$ cat config.mk
export PLATFORM = ihp-sg13g2
export DESIGN_NAME = fx2_fifo_reader
export DESIGN_NICKNAME = d
export VERILOG_FILES = /design/src/rtl/fx2_fifo_reader.sv
export SDC_FILE = /design/constraint.sdc
export NUM_CORES = 1
export LEC_CHECK = 0
export BUFFER_PORTS_ARGS = -buffer_cell sg13g2_buf_4
export CAP_MARGIN = 0
export CORE_ASPECT_RATIO = 1.4
export CORE_MARGIN = 22
export CORE_UTILIZATION = 57
export CTS_BUF_LIST = sg13g2_buf_4 sg13g2_buf_8 sg13g2_buf_16
export DETAILED_ROUTE_END_ITERATION = 8
export GPL_ROUTABILITY_DRIVEN = 0
export PLACE_DENSITY_LB_ADDON = 0.3
export REMOVE_ABC_BUFFERS = 1
export SKIP_LAST_GASP = 1
export SYNTH_ARGS = -nofsm -noshare
export SYNTH_HDL_FRONTEND = slang
export SYNTH_SLANG_ARGS = --single-unit
$ cat constraint.sdc
create_clock -name clk_i -period 1.6 [get_ports clk_i]
set_input_delay 0.32 -clock clk_i [delete_from_list [all_inputs] [get_ports clk_i]]
set_output_delay 0.32 -clock clk_i [all_outputs]
set_load 0.01 [all_outputs]
$ cat src/rtl/fx2_fifo_reader.sv
// FX2 slave-FIFO reader: pulls 16-bit words from one OUT endpoint and presents them
// on a valid/ready stream through a small first-word-fall-through FIFO.
module fx2_fifo_reader #(
    parameter logic [1:0] EP_ADDR      = 2'b01,
    parameter int         DEPTH        = 4,
    parameter int         SETUP_CYCLES = 2
) (
    input  logic        clk_i,
    input  logic        reset_n_i,
    input  logic        enable_i,
    input  logic        flag_ne_i,
    input  logic [15:0] fd_i,
    output logic        slrd_o,
    output logic        sloe_o,
    output logic [1:0]  fifoaddr_o,
    output logic [15:0] data_o,
    output logic        valid_o,
    input  logic        ready_i,
    output logic [15:0] words_o
);
    localparam int AW = $clog2(DEPTH);
    localparam logic [3:0] SETUP_LOAD = 4'(SETUP_CYCLES - 1);
    localparam logic [AW:0] PTR_ONE = {{AW{1'b0}}, 1'b1};

    typedef enum logic [2:0] {IDLE, SETUP, ARM, READ, GAP} state_t;

    state_t      state_q, state_d;
    logic [3:0]  setup_cnt_q, setup_cnt_d;
    logic        slrd_q, slrd_d;
    logic        sloe_q, sloe_d;
    logic [1:0]  fifoaddr_q, fifoaddr_d;
    logic        valid_q, valid_d;
    logic [15:0] words_q, words_d;
    logic [AW:0] wr_ptr_q, wr_ptr_d;
    logic [AW:0] rd_ptr_q, rd_ptr_d;
    logic [15:0] mem_q [DEPTH];
    logic [15:0] mem_d [DEPTH];

    logic push, pop, full, can_launch;

    assign push       = (state_q == READ);
    assign pop        = valid_q && ready_i;
    assign full       = (wr_ptr_q[AW] != rd_ptr_q[AW]) &&
                        (wr_ptr_q[AW-1:0] == rd_ptr_q[AW-1:0]);
    // A pop in the same cycle is not counted on to free the slot.
    assign can_launch = flag_ne_i && !full;

    // GAP evaluates the ARM launch condition itself so back-to-back words run at 1 per 2 clocks.
    always_comb begin
        state_d     = state_q;
        setup_cnt_d = setup_cnt_q;
        case (state_q)
            IDLE: begin
                if (enable_i) begin
                    state_d     = SETUP;
                    setup_cnt_d = SETUP_LOAD;
                end
            end
            SETUP: begin
                if (!enable_i)                 state_d = IDLE;
                else if (setup_cnt_q == 4'd0)  state_d = ARM;
                else                           setup_cnt_d = setup_cnt_q - 4'd1;
            end
            ARM: begin
                if (!enable_i)       state_d = IDLE;
                else if (can_launch) state_d = READ;
            end
            READ: state_d = GAP;
            GAP: begin
                if (!enable_i)       state_d = IDLE;
                else if (can_launch) state_d = READ;
                else                 state_d = ARM;
            end
            default: state_d = IDLE;
        endcase
    end

    always_comb begin
        slrd_d     = (state_d == READ);
        sloe_d     = (state_d != IDLE);
        fifoaddr_d = EP_ADDR;
        mem_d      = mem_q;
        wr_ptr_d   = wr_ptr_q;
        rd_ptr_d   = rd_ptr_q;
        words_d    = words_q;
        if (push) begin
            mem_d[wr_ptr_q[AW-1:0]] = fd_i;
            wr_ptr_d = wr_ptr_q + PTR_ONE;
            words_d  = words_q + 16'd1;
        end
        if (pop) begin
            rd_ptr_d = rd_ptr_q + PTR_ONE;
        end
        valid_d = (wr_ptr_d != rd_ptr_d);
    end

    always_ff @(posedge clk_i or negedge reset_n_i) begin
        if (!reset_n_i) begin
            state_q     <= IDLE;
            setup_cnt_q <= 4'd0;
            slrd_q      <= 1'b0;
            sloe_q      <= 1'b0;
            fifoaddr_q  <= EP_ADDR;
            valid_q     <= 1'b0;
            words_q     <= 16'd0;
            wr_ptr_q    <= '0;
            rd_ptr_q    <= '0;
            for (int i = 0; i < DEPTH; i++) begin
                mem_q[i] <= 16'd0;
            end
        end else begin
            state_q     <= state_d;
            setup_cnt_q <= setup_cnt_d;
            slrd_q      <= slrd_d;
            sloe_q      <= sloe_d;
            fifoaddr_q  <= fifoaddr_d;
            valid_q     <= valid_d;
            words_q     <= words_d;
            wr_ptr_q    <= wr_ptr_d;
            rd_ptr_q    <= rd_ptr_d;
            mem_q       <= mem_d;
        end
    end

    assign slrd_o     = slrd_q;
    assign sloe_o     = sloe_q;
    assign fifoaddr_o = fifoaddr_q;
    assign valid_o    = valid_q;
    assign words_o    = words_q;
    assign data_o     = mem_q[rd_ptr_q[AW-1:0]];

    a_no_push_when_full: assert property (@(posedge clk_i) disable iff (!reset_n_i)
        !(push && full));
    a_no_back_to_back_slrd: assert property (@(posedge clk_i) disable iff (!reset_n_i)
        !(slrd_q && slrd_d));
    a_slrd_needs_sloe: assert property (@(posedge clk_i) disable iff (!reset_n_i)
        !(slrd_q && !sloe_q));
endmodule

==> results by group, run 1 <==
Floorplan
  • Initial Util: slightly below 60%
  • Area of the die: around 26000 um^2
  • Die Y: between 150 and 200 um
  • Num rows: 36
  • Die span in x: roughly 140 um
  • Tap cells: 0
  • Core ar.: 13500 um^2
  • IO Pins: between 50 and 60

Detailed routing
  • 1st-iter DRT viols: around 110
  • Metal3 WL: approximately 5400 um
  • Metal2 WL: 7240 um
  • Antenna viol nets, final: 0
  • Drt first pass iters: 4
  • Post-DR vias/cell: around 6.5
  • Drt drc: 0
  • Routed wl Metal4: between 100 and 150 um
  • Total Wirelength: between 10000 and 15000 um
  • WL/cell: between 30 and 40 um
  • Via count: around 2600

Power
  • Reg power frac: a little over half
  • NetSw: 1.68 mW
  • Comb pwr share: 22.2%
  • LEAKAGE: 329 nW
  • Pwr/cell area: 908 nW/um^2
  • Worst VDD drop: about 0.014 V
  • Internal: 6.97 mW
  • Sw Share: a little under 20%
  • Clock power share: roughly a quarter

STA
  • Crit path time final: approximately 1.5 ns
  • Final Skew: 0.00434 ns
  • Tightest Pin Transition: about 0.33 ns
  • Max_slew headroom: ~87%
  • Max Slew Vio Count: 0
  • Max Fclk: between 600 and 700 MHz
  • RSZ-0062 raised after global routing: false
  • Hold Vio Cnt, Final: 0
  • Count of final setup violators: 0
  • Number of max-fanout violations in the final report: 1
  • Final TNS setup: 0 ns
  • Crit share post-route: about 94%

Placement
  • Placed cells: around 380
  • DP Area: 8770 um^2
  • Detail Placement HPWL: between 9000 and 10000 um
  • Port bufs: 55

Worst setup path
  • WP buf/inv: 2
  • Worst setup SP type: flop
  • Worst stage delay on the critical path: between 0.2 and 0.3 ns
  • Worst flop-to-flop path endpoint: mem_q[14]
  • Crit-path slowest cell: dfrbpq_1
  • Worst path depth: 3
  • Critical path required time: 1.28 ns
  • CP endpoint: data_o[4]
  • RR Startpoint: state_q[1]
  • CP top delay family: flip-flops
  • Worst Path Max Fanout: 8
  • Crit Path Class: flop to output pin
  • Setup crit end kind: output pin
  • R2R Setup Slk: around 0.18 ns
  • Critical path arrival: 1.18 ns
  • FF-to-FF path depth: 6
  • Critical Path, Cell by Cell: buf_2 > mux4_1 > buf_4
  • CP Launch Point: rd_ptr_q[1]

Synth
  • FF+latch count, synth: 96
  • Syn Area/Cell: ~26 um^2
  • Xor/xnor cell area share of the yosys netlist: around 5%
  • Largest family of logic cells by synthesized area: multiplexers
  • Multiplexer share of the synthesized area: between 20% and 30%
  • Cell area after synthesis: between 7000 and 8000 um^2
  • Synth cell types: 35
  • Register area share after synthesis: 60.1%
  • Synthesized instance count: just over 300
  • Compound-Gate Fraction of Synth Area: between 1.5 and 2%
  • Simple-gate area share of the yosys netlist: 7.38%
  • Yosys Warn Count: 1

Hold path
  • Worst Hold Class: input port to flop
  • Hold Path Origin: enable_i

CTS
  • H-tree levels: 4
  • Clock latency on the worst-skew pair: ~0.46 ns
  • CTS tree: done
  • Worst-path clk slew: approximately 0.040 ns
  • Postcts setup bufs: 0
  • CTS Buf Count: 17
  • Clock Sinks: 96
  • Clock root buffer master: buf_4
  • CTS Hold Bufs: 0
  • Max clock buf depth: 2

Global routing
  • Overall routing resource usage: roughly 7%
  • First-pass GRT wire length: 20000 um
  • Initial antenna violation count: 0
  • Largest net degree at the start of global routing: 17
  • Total gr overflow: 0
  • Vias in the first global route: ~2800

Final layout
  • Cell area after layout: approximately 9500 um^2
  • Nets: ~420
  • Filler cells: roughly 530
  • Layout area overhead: 21.9%
  • Final cell count without fillers: 399
  • Antenna diodes: 0
  • Share of layout cells above drive strength 1: a little over a fifth

Status
  • Status: complete, but fails checks
  • Failing checks: max-fanout violations

Job
  • Max Cap Viol: 0
==> sequential cells by signal (all words and copies together), names as in the netlist <==
signal / cells
mem_q: 64
rd_ptr_q: 3
setup_cnt_q: 4
sloe_o: 1
slrd_o: 1
state_q: 3
valid_o: 1
words_o: 16
wr_ptr_q: 3
==> cells in the final DEF (no fill, tap or decap), types with 2 or more instances in the layout <==
| master | n |
|---|---|
| or2_1 | 2 |
| xor2_1 | 9 |
| nor2_1 | 6 |
| o21ai_1 | 8 |
| nand3_1 | 7 |
| buf_4 | 60 |
| buf_16 | 16 |
| and2_1 | 6 |
| dfrbpq_1 | 96 |
| nor2_2 | 2 |
| nand2_1 | 18 |
| mux2_1 | 67 |
| inv_1 | 5 |
| buf_2 | 4 |
| nor3_2 | 2 |
| nor2b_1 | 3 |
| buf_1 | 31 |
| nand3b_1 | 4 |
| mux4_1 | 16 |
| nor3_1 | 4 |
| xnor2_1 | 18 |
| a21oi_1 | 2 |
==> per-stage QoR <==
step / total power [mW] / setup slack [ns] / hold WS (ns) / utilization [%]
floorplan: 5.78 / 0.0674 / 0.252 / -
global placement: 6.40 / 0.277 / 0.266 / 65.1
detailed placement: 6.46 / 0.245 / 0.264 / 65.1
CTS: 8.70 / 0.00362 / 0.00866 / 70.7
global route: 8.97 / 0.0141 / 0.00178 / 70.8
finish: 8.65 / 0.0957 / 0.0246 / 70.8
==> power by group through the flow <==
stage                     combinational, mW  clock (mW)  sequential (mW)
after detailed placement               1.90           0             4.56
after global routing                   2.06        2.31             4.60
after CTS                              1.93        2.23             4.54
after floorplan                        1.19           0             4.58
final                                  1.92        2.20             4.53
after global placement                 1.86           0             4.54
==> worst min path at each step <==
stage                                end  slack (ns)  cells after the start
final                         state_q[1]        0.02                      2
after global routing          state_q[1]       0.002                      2
after CTS                     state_q[1]       0.009                      2
after detailed placement  setup_cnt_q[3]        0.26                      1
after global placement    setup_cnt_q[3]        0.27                      1
after floorplan           setup_cnt_q[3]        0.25                      1
==> synthesized netlist by cell type <==
master	instances	area [um^2]
dfrbpq_1	96	4700
nand3b_1	4	50.8
or4_1	1	14.5
buf_4	1	14.5
nor3_2	2	32.7
nor4_2	1	21.8
buf_8	2	47.2
mux4_1	16	610
inv_1	5	27.2
xnor2_1	18	261
mux2_1	67	1220
buf_2	3	27.2
nor4_1	1	10.9
and3_2	1	12.7
a22oi_1	1	10.8
xor2_1	9	131
nor2b_1	3	27.2
nor3_1	4	36.3
and2_1	6	54.4
tiehi	1	7.26
tielo	1	7.26
buf_1	8	58.1
or2_1	2	18.1
nor2_1	6	43.5
a21o_1	1	12.7
a21oi_1	2	18.1
nand4_1	1	10.9
nor2_2	2	21.8
nand2_1	18	131
nand3_1	7	63.5
and4_1	1	14.5
o21ai_1	8	72.6
inv_2	1	7.26
and3_1	1	12.7
a221oi_1	1	14.5
==> per-layer routing <==
layer | up-vias | part of all wire, % | GRT usage (%)
Metal1 | 1364 | - | -
Metal4 | 0 | 0.84 | 0
Metal3 | 19 | 42 | 10.6
Metal2 | 1227 | 57 | 18.4
Metal5 | - | 0 | 0
==> kinds of logic (layout without fill, tap and decap cells) <==
logic type / Yosys count / after routing
flops: 96 / 96
compound gates: 13 / 13
mux: 83 / 83
buf+inv: 20 / 117
simple gates: 61 / 61
xor+xnor: 27 / 27
other cells: 2 / 2
==> worst reg2reg max path, delay by kind of cell (launching register included) <==
family                 cells  stage delay, ns
and+or+nand+nor            3            0.51
buffers and inverters      2            0.34
DFF                        1            0.25
muxes                      1            0.22
==> repair_timing <==
item | CTS | global route
gates cloned | 0 | 0
gates resized for setup | 3 | 6
setup endpoints to repair | 16 | 15
==> layout make-up <==
class	instances	area, um^2	share of cell area [%]
Sequential cell	96	4700	49.3
Multi-Input combinational cell	184	2920	30.7
Timing Repair Buffer	94	1120	11.7
Clock buffer	17	740	7.77
Inverter	6	34.5	0.362
Tie cell	2	14.5	0.152
Note: power is estimated with default switching activity, not from simulation.
==> run 2: changes to the inputs <==
ABC_AREA = 1   (was not set)
==> results by group, run 2 <==
Worst setup path
  • Crit-path slowest cell: dfrbpq_2 (was dfrbpq_1)
  • Setup crit end kind: output pin (unchanged)
  • Critical path required time: 1.28 ns (about the same)
  • CP top delay family: buffers and inverters (was flip-flops)
  • WP buf/inv: 3 (was 2)
  • Critical Path, Cell by Cell: inv_4 > nor2_2 > buf_2 > a22oi_1 > o21ai_1 > buf_4 (was buf_2 > mux4_1 > buf_4)
  • Worst Path Max Fanout: 7 (was 8)
  • Crit Path Class: flop to output pin (unchanged)
  • Worst stage delay on the critical path: 0.21 ns (was 0.27 ns)
  • Worst setup SP type: flop (unchanged)
  • Critical path arrival: 1.25 ns (was 1.18 ns)

STA
  • Hold Vio Cnt, Final: 0 (unchanged)
  • Hold WS: 0.0317 ns (was 0.0246 ns)
  • Count of final setup violators: 0 (unchanged)
  • Tightest Pin Transition: 0.331 ns (was 0.333 ns)
  • Crit path time final: 1.57 ns (was 1.50 ns)
  • Crit share post-route: 98.1% (was 94.0%)
  • Number of max-fanout violations in the final report: 1 (unchanged)
  • Max Fclk: 637 MHz (was 665 MHz)
  • Max Slew Vio Count: 0 (unchanged)
  • Final TNS setup: 0 ns (unchanged)
  • Max_slew headroom: 86.8% (was 86.7%)
  • RSZ-0062 raised after global routing: true (was false)
  • Final Skew: 0.00777 ns (was 0.00434 ns)

Detailed routing
  • Antenna viol nets, final: 0 (unchanged)
  • WL/cell: 25.1 um (was 31.9 um)
  • Drt drc: 0 (unchanged)
  • Via count: 3426 (was 2610)
  • 1st-iter DRT viols: 208 (was 111)
  • Post-DR vias/cell: 6.12 (was 6.54)
  • Routed wl Metal4: 435 um (was 107 um)
  • Drt first pass iters: 4 (unchanged)
  • Metal2 WL: 8120 um (was 7240 um)
  • Metal3 WL: 5510 um (was 5380 um)
  • Total Wirelength: 14100 um (was 12700 um)

Final layout
  • Most frequent cells in the layout: o21ai_1 (102), dfrbpq_1 (94), nand2_1 (80) (was dfrbpq_1 (96), mux2_1 (67), buf_4 (60))
  • Biggest register: mem_q (unchanged)
  • Cell area after layout: 9630 um^2 (was 9530 um^2)
  • Commonest non-fill, non-tap cell in the layout: o21ai_1 (was dfrbpq_1)
  • Layout area overhead: 25.9% (was 21.9%)
  • Nets: 583 (was 422)
  • Share of layout cells above drive strength 1: 17.5% (was 21.8%)
  • Antenna diodes: 0 (unchanged)
  • Final cell count without fillers: 560 (was 399)
  • Max reg flops: 64 (unchanged)

Synth
  • Xor/xnor cell area share of the yosys netlist: 3.98% (was 5.01%)
  • FF+latch count, synth: 96 (unchanged)
  • Most numerous cell in the Yosys netlist: o21ai_1 (was dfrbpq_1)
  • Yosys Warn Count: 1 (unchanged)
  • Synthesized instance count: 443 (was 302)
  • Register area share after synthesis: 61.5% (was 60.1%)
  • Synth area leaders: dfrbpq_1 (61%), o21ai_1 (12%), nand2_1 (7.7%) (was dfrbpq_1 (60%), mux2_1 (16%), mux4_1 (7.8%))
  • Compound-Gate Fraction of Synth Area: 15.1% (was 1.65%)
  • Top cell type's share of synthesized area: 61.5% (was 60.1%)
  • Synth cell types: 24 (was 35)
  • Top FF cell, synth: dfrbpq_1 (unchanged)
  • Largest family of logic cells by synthesized area: compound AO/OA/AOI/OAI gates (was multiplexers)
  • Leading area contributor after synthesis: dfrbpq_1 (unchanged)
  • Cell area after synthesis: 7650 um^2 (was 7820 um^2)
  • Simple-gate area share of the yosys netlist: 14.3% (was 7.38%)
  • Multiplexer share of the synthesized area: 0% (was 23.3%)
  • Syn Area/Cell: 17.3 um^2 (was 25.9 um^2)
  • Commonest cells in the netlist: o21ai_1 (102), dfrbpq_1 (96), nand2_1 (81) (was dfrbpq_1 (96), mux2_1 (67), nand2_1 (18), xnor2_1 (18), mux4_1 (16))

Floorplan
  • Initial Util: 57.7% (was 58.1%)
  • Die Y: 181 um (was 183 um)
  • Num rows: 36 (unchanged)
  • Die span in x: 142 um (was 143 um)
  • Core ar.: 13300 um^2 (was 13500 um^2)
  • IO Pins: 58 (unchanged)
  • Area of the die: 25700 um^2 (was 26100 um^2)
  • Tap cells: 0 (unchanged)

CTS
  • Max clock buf depth: 2 (unchanged)
  • Clock latency on the worst-skew pair: 0.46 ns (about the same)
  • Worst-path clk slew: 0.04 ns (about the same)
  • CTS Buf Count: 17 (unchanged)
  • Clock Sinks: 96 (unchanged)
  • CTS Hold Bufs: 0 (unchanged)
  • H-tree levels: 4 (unchanged)
  • CTS tree: done (unchanged)
  • Clock root buffer master: buf_4 (unchanged)

Power
  • Sw Share: 24.3% (was 19.4%)
  • NetSw: 2.31 mW (was 1.68 mW)
  • Pwr/cell area: 985 nW/um^2 (was 908 nW/um^2)
  • LEAKAGE: 313 nW (was 329 nW)
  • Comb pwr share: 25.7% (was 22.2%)
  • Reg power frac: 51.0% (was 52.4%)
  • Clock power share: 23.2% (was 25.4%)
  • Worst VDD drop: 0.00783 V (was 0.0144 V)
  • Internal: 7.18 mW (was 6.97 mW)

Status
  • Status: complete, but fails checks (unchanged)
  • Failing checks: max-fanout violations (unchanged)

Job
  • Max Cap Viol: 0 (unchanged)

Global routing
  • Overall routing resource usage: 7.56% (was 7.05%)
  • Total gr overflow: 0 (unchanged)
  • Vias in the first global route: 3352 (was 2845)
  • Initial antenna violation count: 0 (unchanged)
  • Largest net degree at the start of global routing: 17 (unchanged)
  • First-pass GRT wire length: 21600 um (was 20000 um)

Hold path
  • Worst Hold Class: input port to flop (unchanged)

Placement
  • DP Area: 8720 um^2 (was 8770 um^2)
  • Placed cells: 534 (was 382)
  • Port bufs: 55 (unchanged)
  • Detail Placement HPWL: 10600 um (was 9540 um)
## run 2: changes by cell type after synthesis, sizes merged, moves of 6 or more
cell,change
o21ai,+94
mux2,-67
nand2,+64
inv,+36
nor2,+19
mux4,-16
a22oi,+15
buf,+6
## run 2: cells by family after synthesis
| family | count (synthesis) |
|---|---|
| xor gates and xnor gates | 21 |
| buffers and inverters | 62 |
| other | 2 |
| AOI/OAI and AO/OA | 124 |
| and+or+nand+nor | 138 |
| DFF | 96 |
## run 2: final cells by class
class	instances	area (um^2)
clock buffers	17	740
repair buffers	120	1370
inverters	42	243
flip-flops and latches	96	4710
multi-input cells	283	2560
tie cells	2	14.5
fillers	570	3630
## run 2: path summary, 6_finish.rpt
path / startpoint / to / slack [ns] / depth (start not counted)
hold / removal: flag_ne_i / slrd_o / 0.03 / 3
min in group asynchronous: reset_n_i / words_o[11] / 0.22 / 2
setup reg to reg: state_q[0] / words_o[15] / 0.16 / 8
max in group asynchronous: reset_n_i / wr_ptr_q[2] / 1.02 / 3
setup / recovery: rd_ptr_q[1] / data_o[0] / 0.03 / 6
hold reg to reg: setup_cnt_q[3] / setup_cnt_q[3] / 0.29 / 1
## run 2: tightest hold or removal path, delay by kind of cell
family	cells	cell delay [ns]
buf+inv	2	0.10
simple gates	1	0.04
## run 2: repair_timing
item                                    CTS  global route
resized for setup                        20             7
endpoints found under the setup margin   16            17
setup buffers                             2             7
hold endpoints to repair                  0             0
pin swaps                                 0             1
## run 2: power groups by stage
stage	Clock [mW]	Combinational (mW)	Sequential, mW
after global placement	0	2.19	4.83
after CTS	2.24	2.37	4.84
after global routing	2.32	2.71	4.90
after floorplan	0	1.19	4.79
after detailed placement	0	2.25	4.86
final	2.20	2.44	4.84
## run 2: stage by stage
stage	setup slack, ns	util [%]	total power [mW]
detailed placement	0.165	65.7	7.11
global route	-0.0551	72.6	9.93
CTS	-0.00440	71.9	9.44
finish	0.0306	72.6	9.49
global placement	0.208	65.7	7.02
floorplan	0.00620	-	5.98
## run 2: per-layer routing
layer   share of wire, %  global-route usage [%]  up-vias
Metal5                 0                       0        -
Metal4               3.1                       0        0
Metal2                58                    21.0     1575
Metal1                 -                       -     1778
Metal3                39                    10.4       73
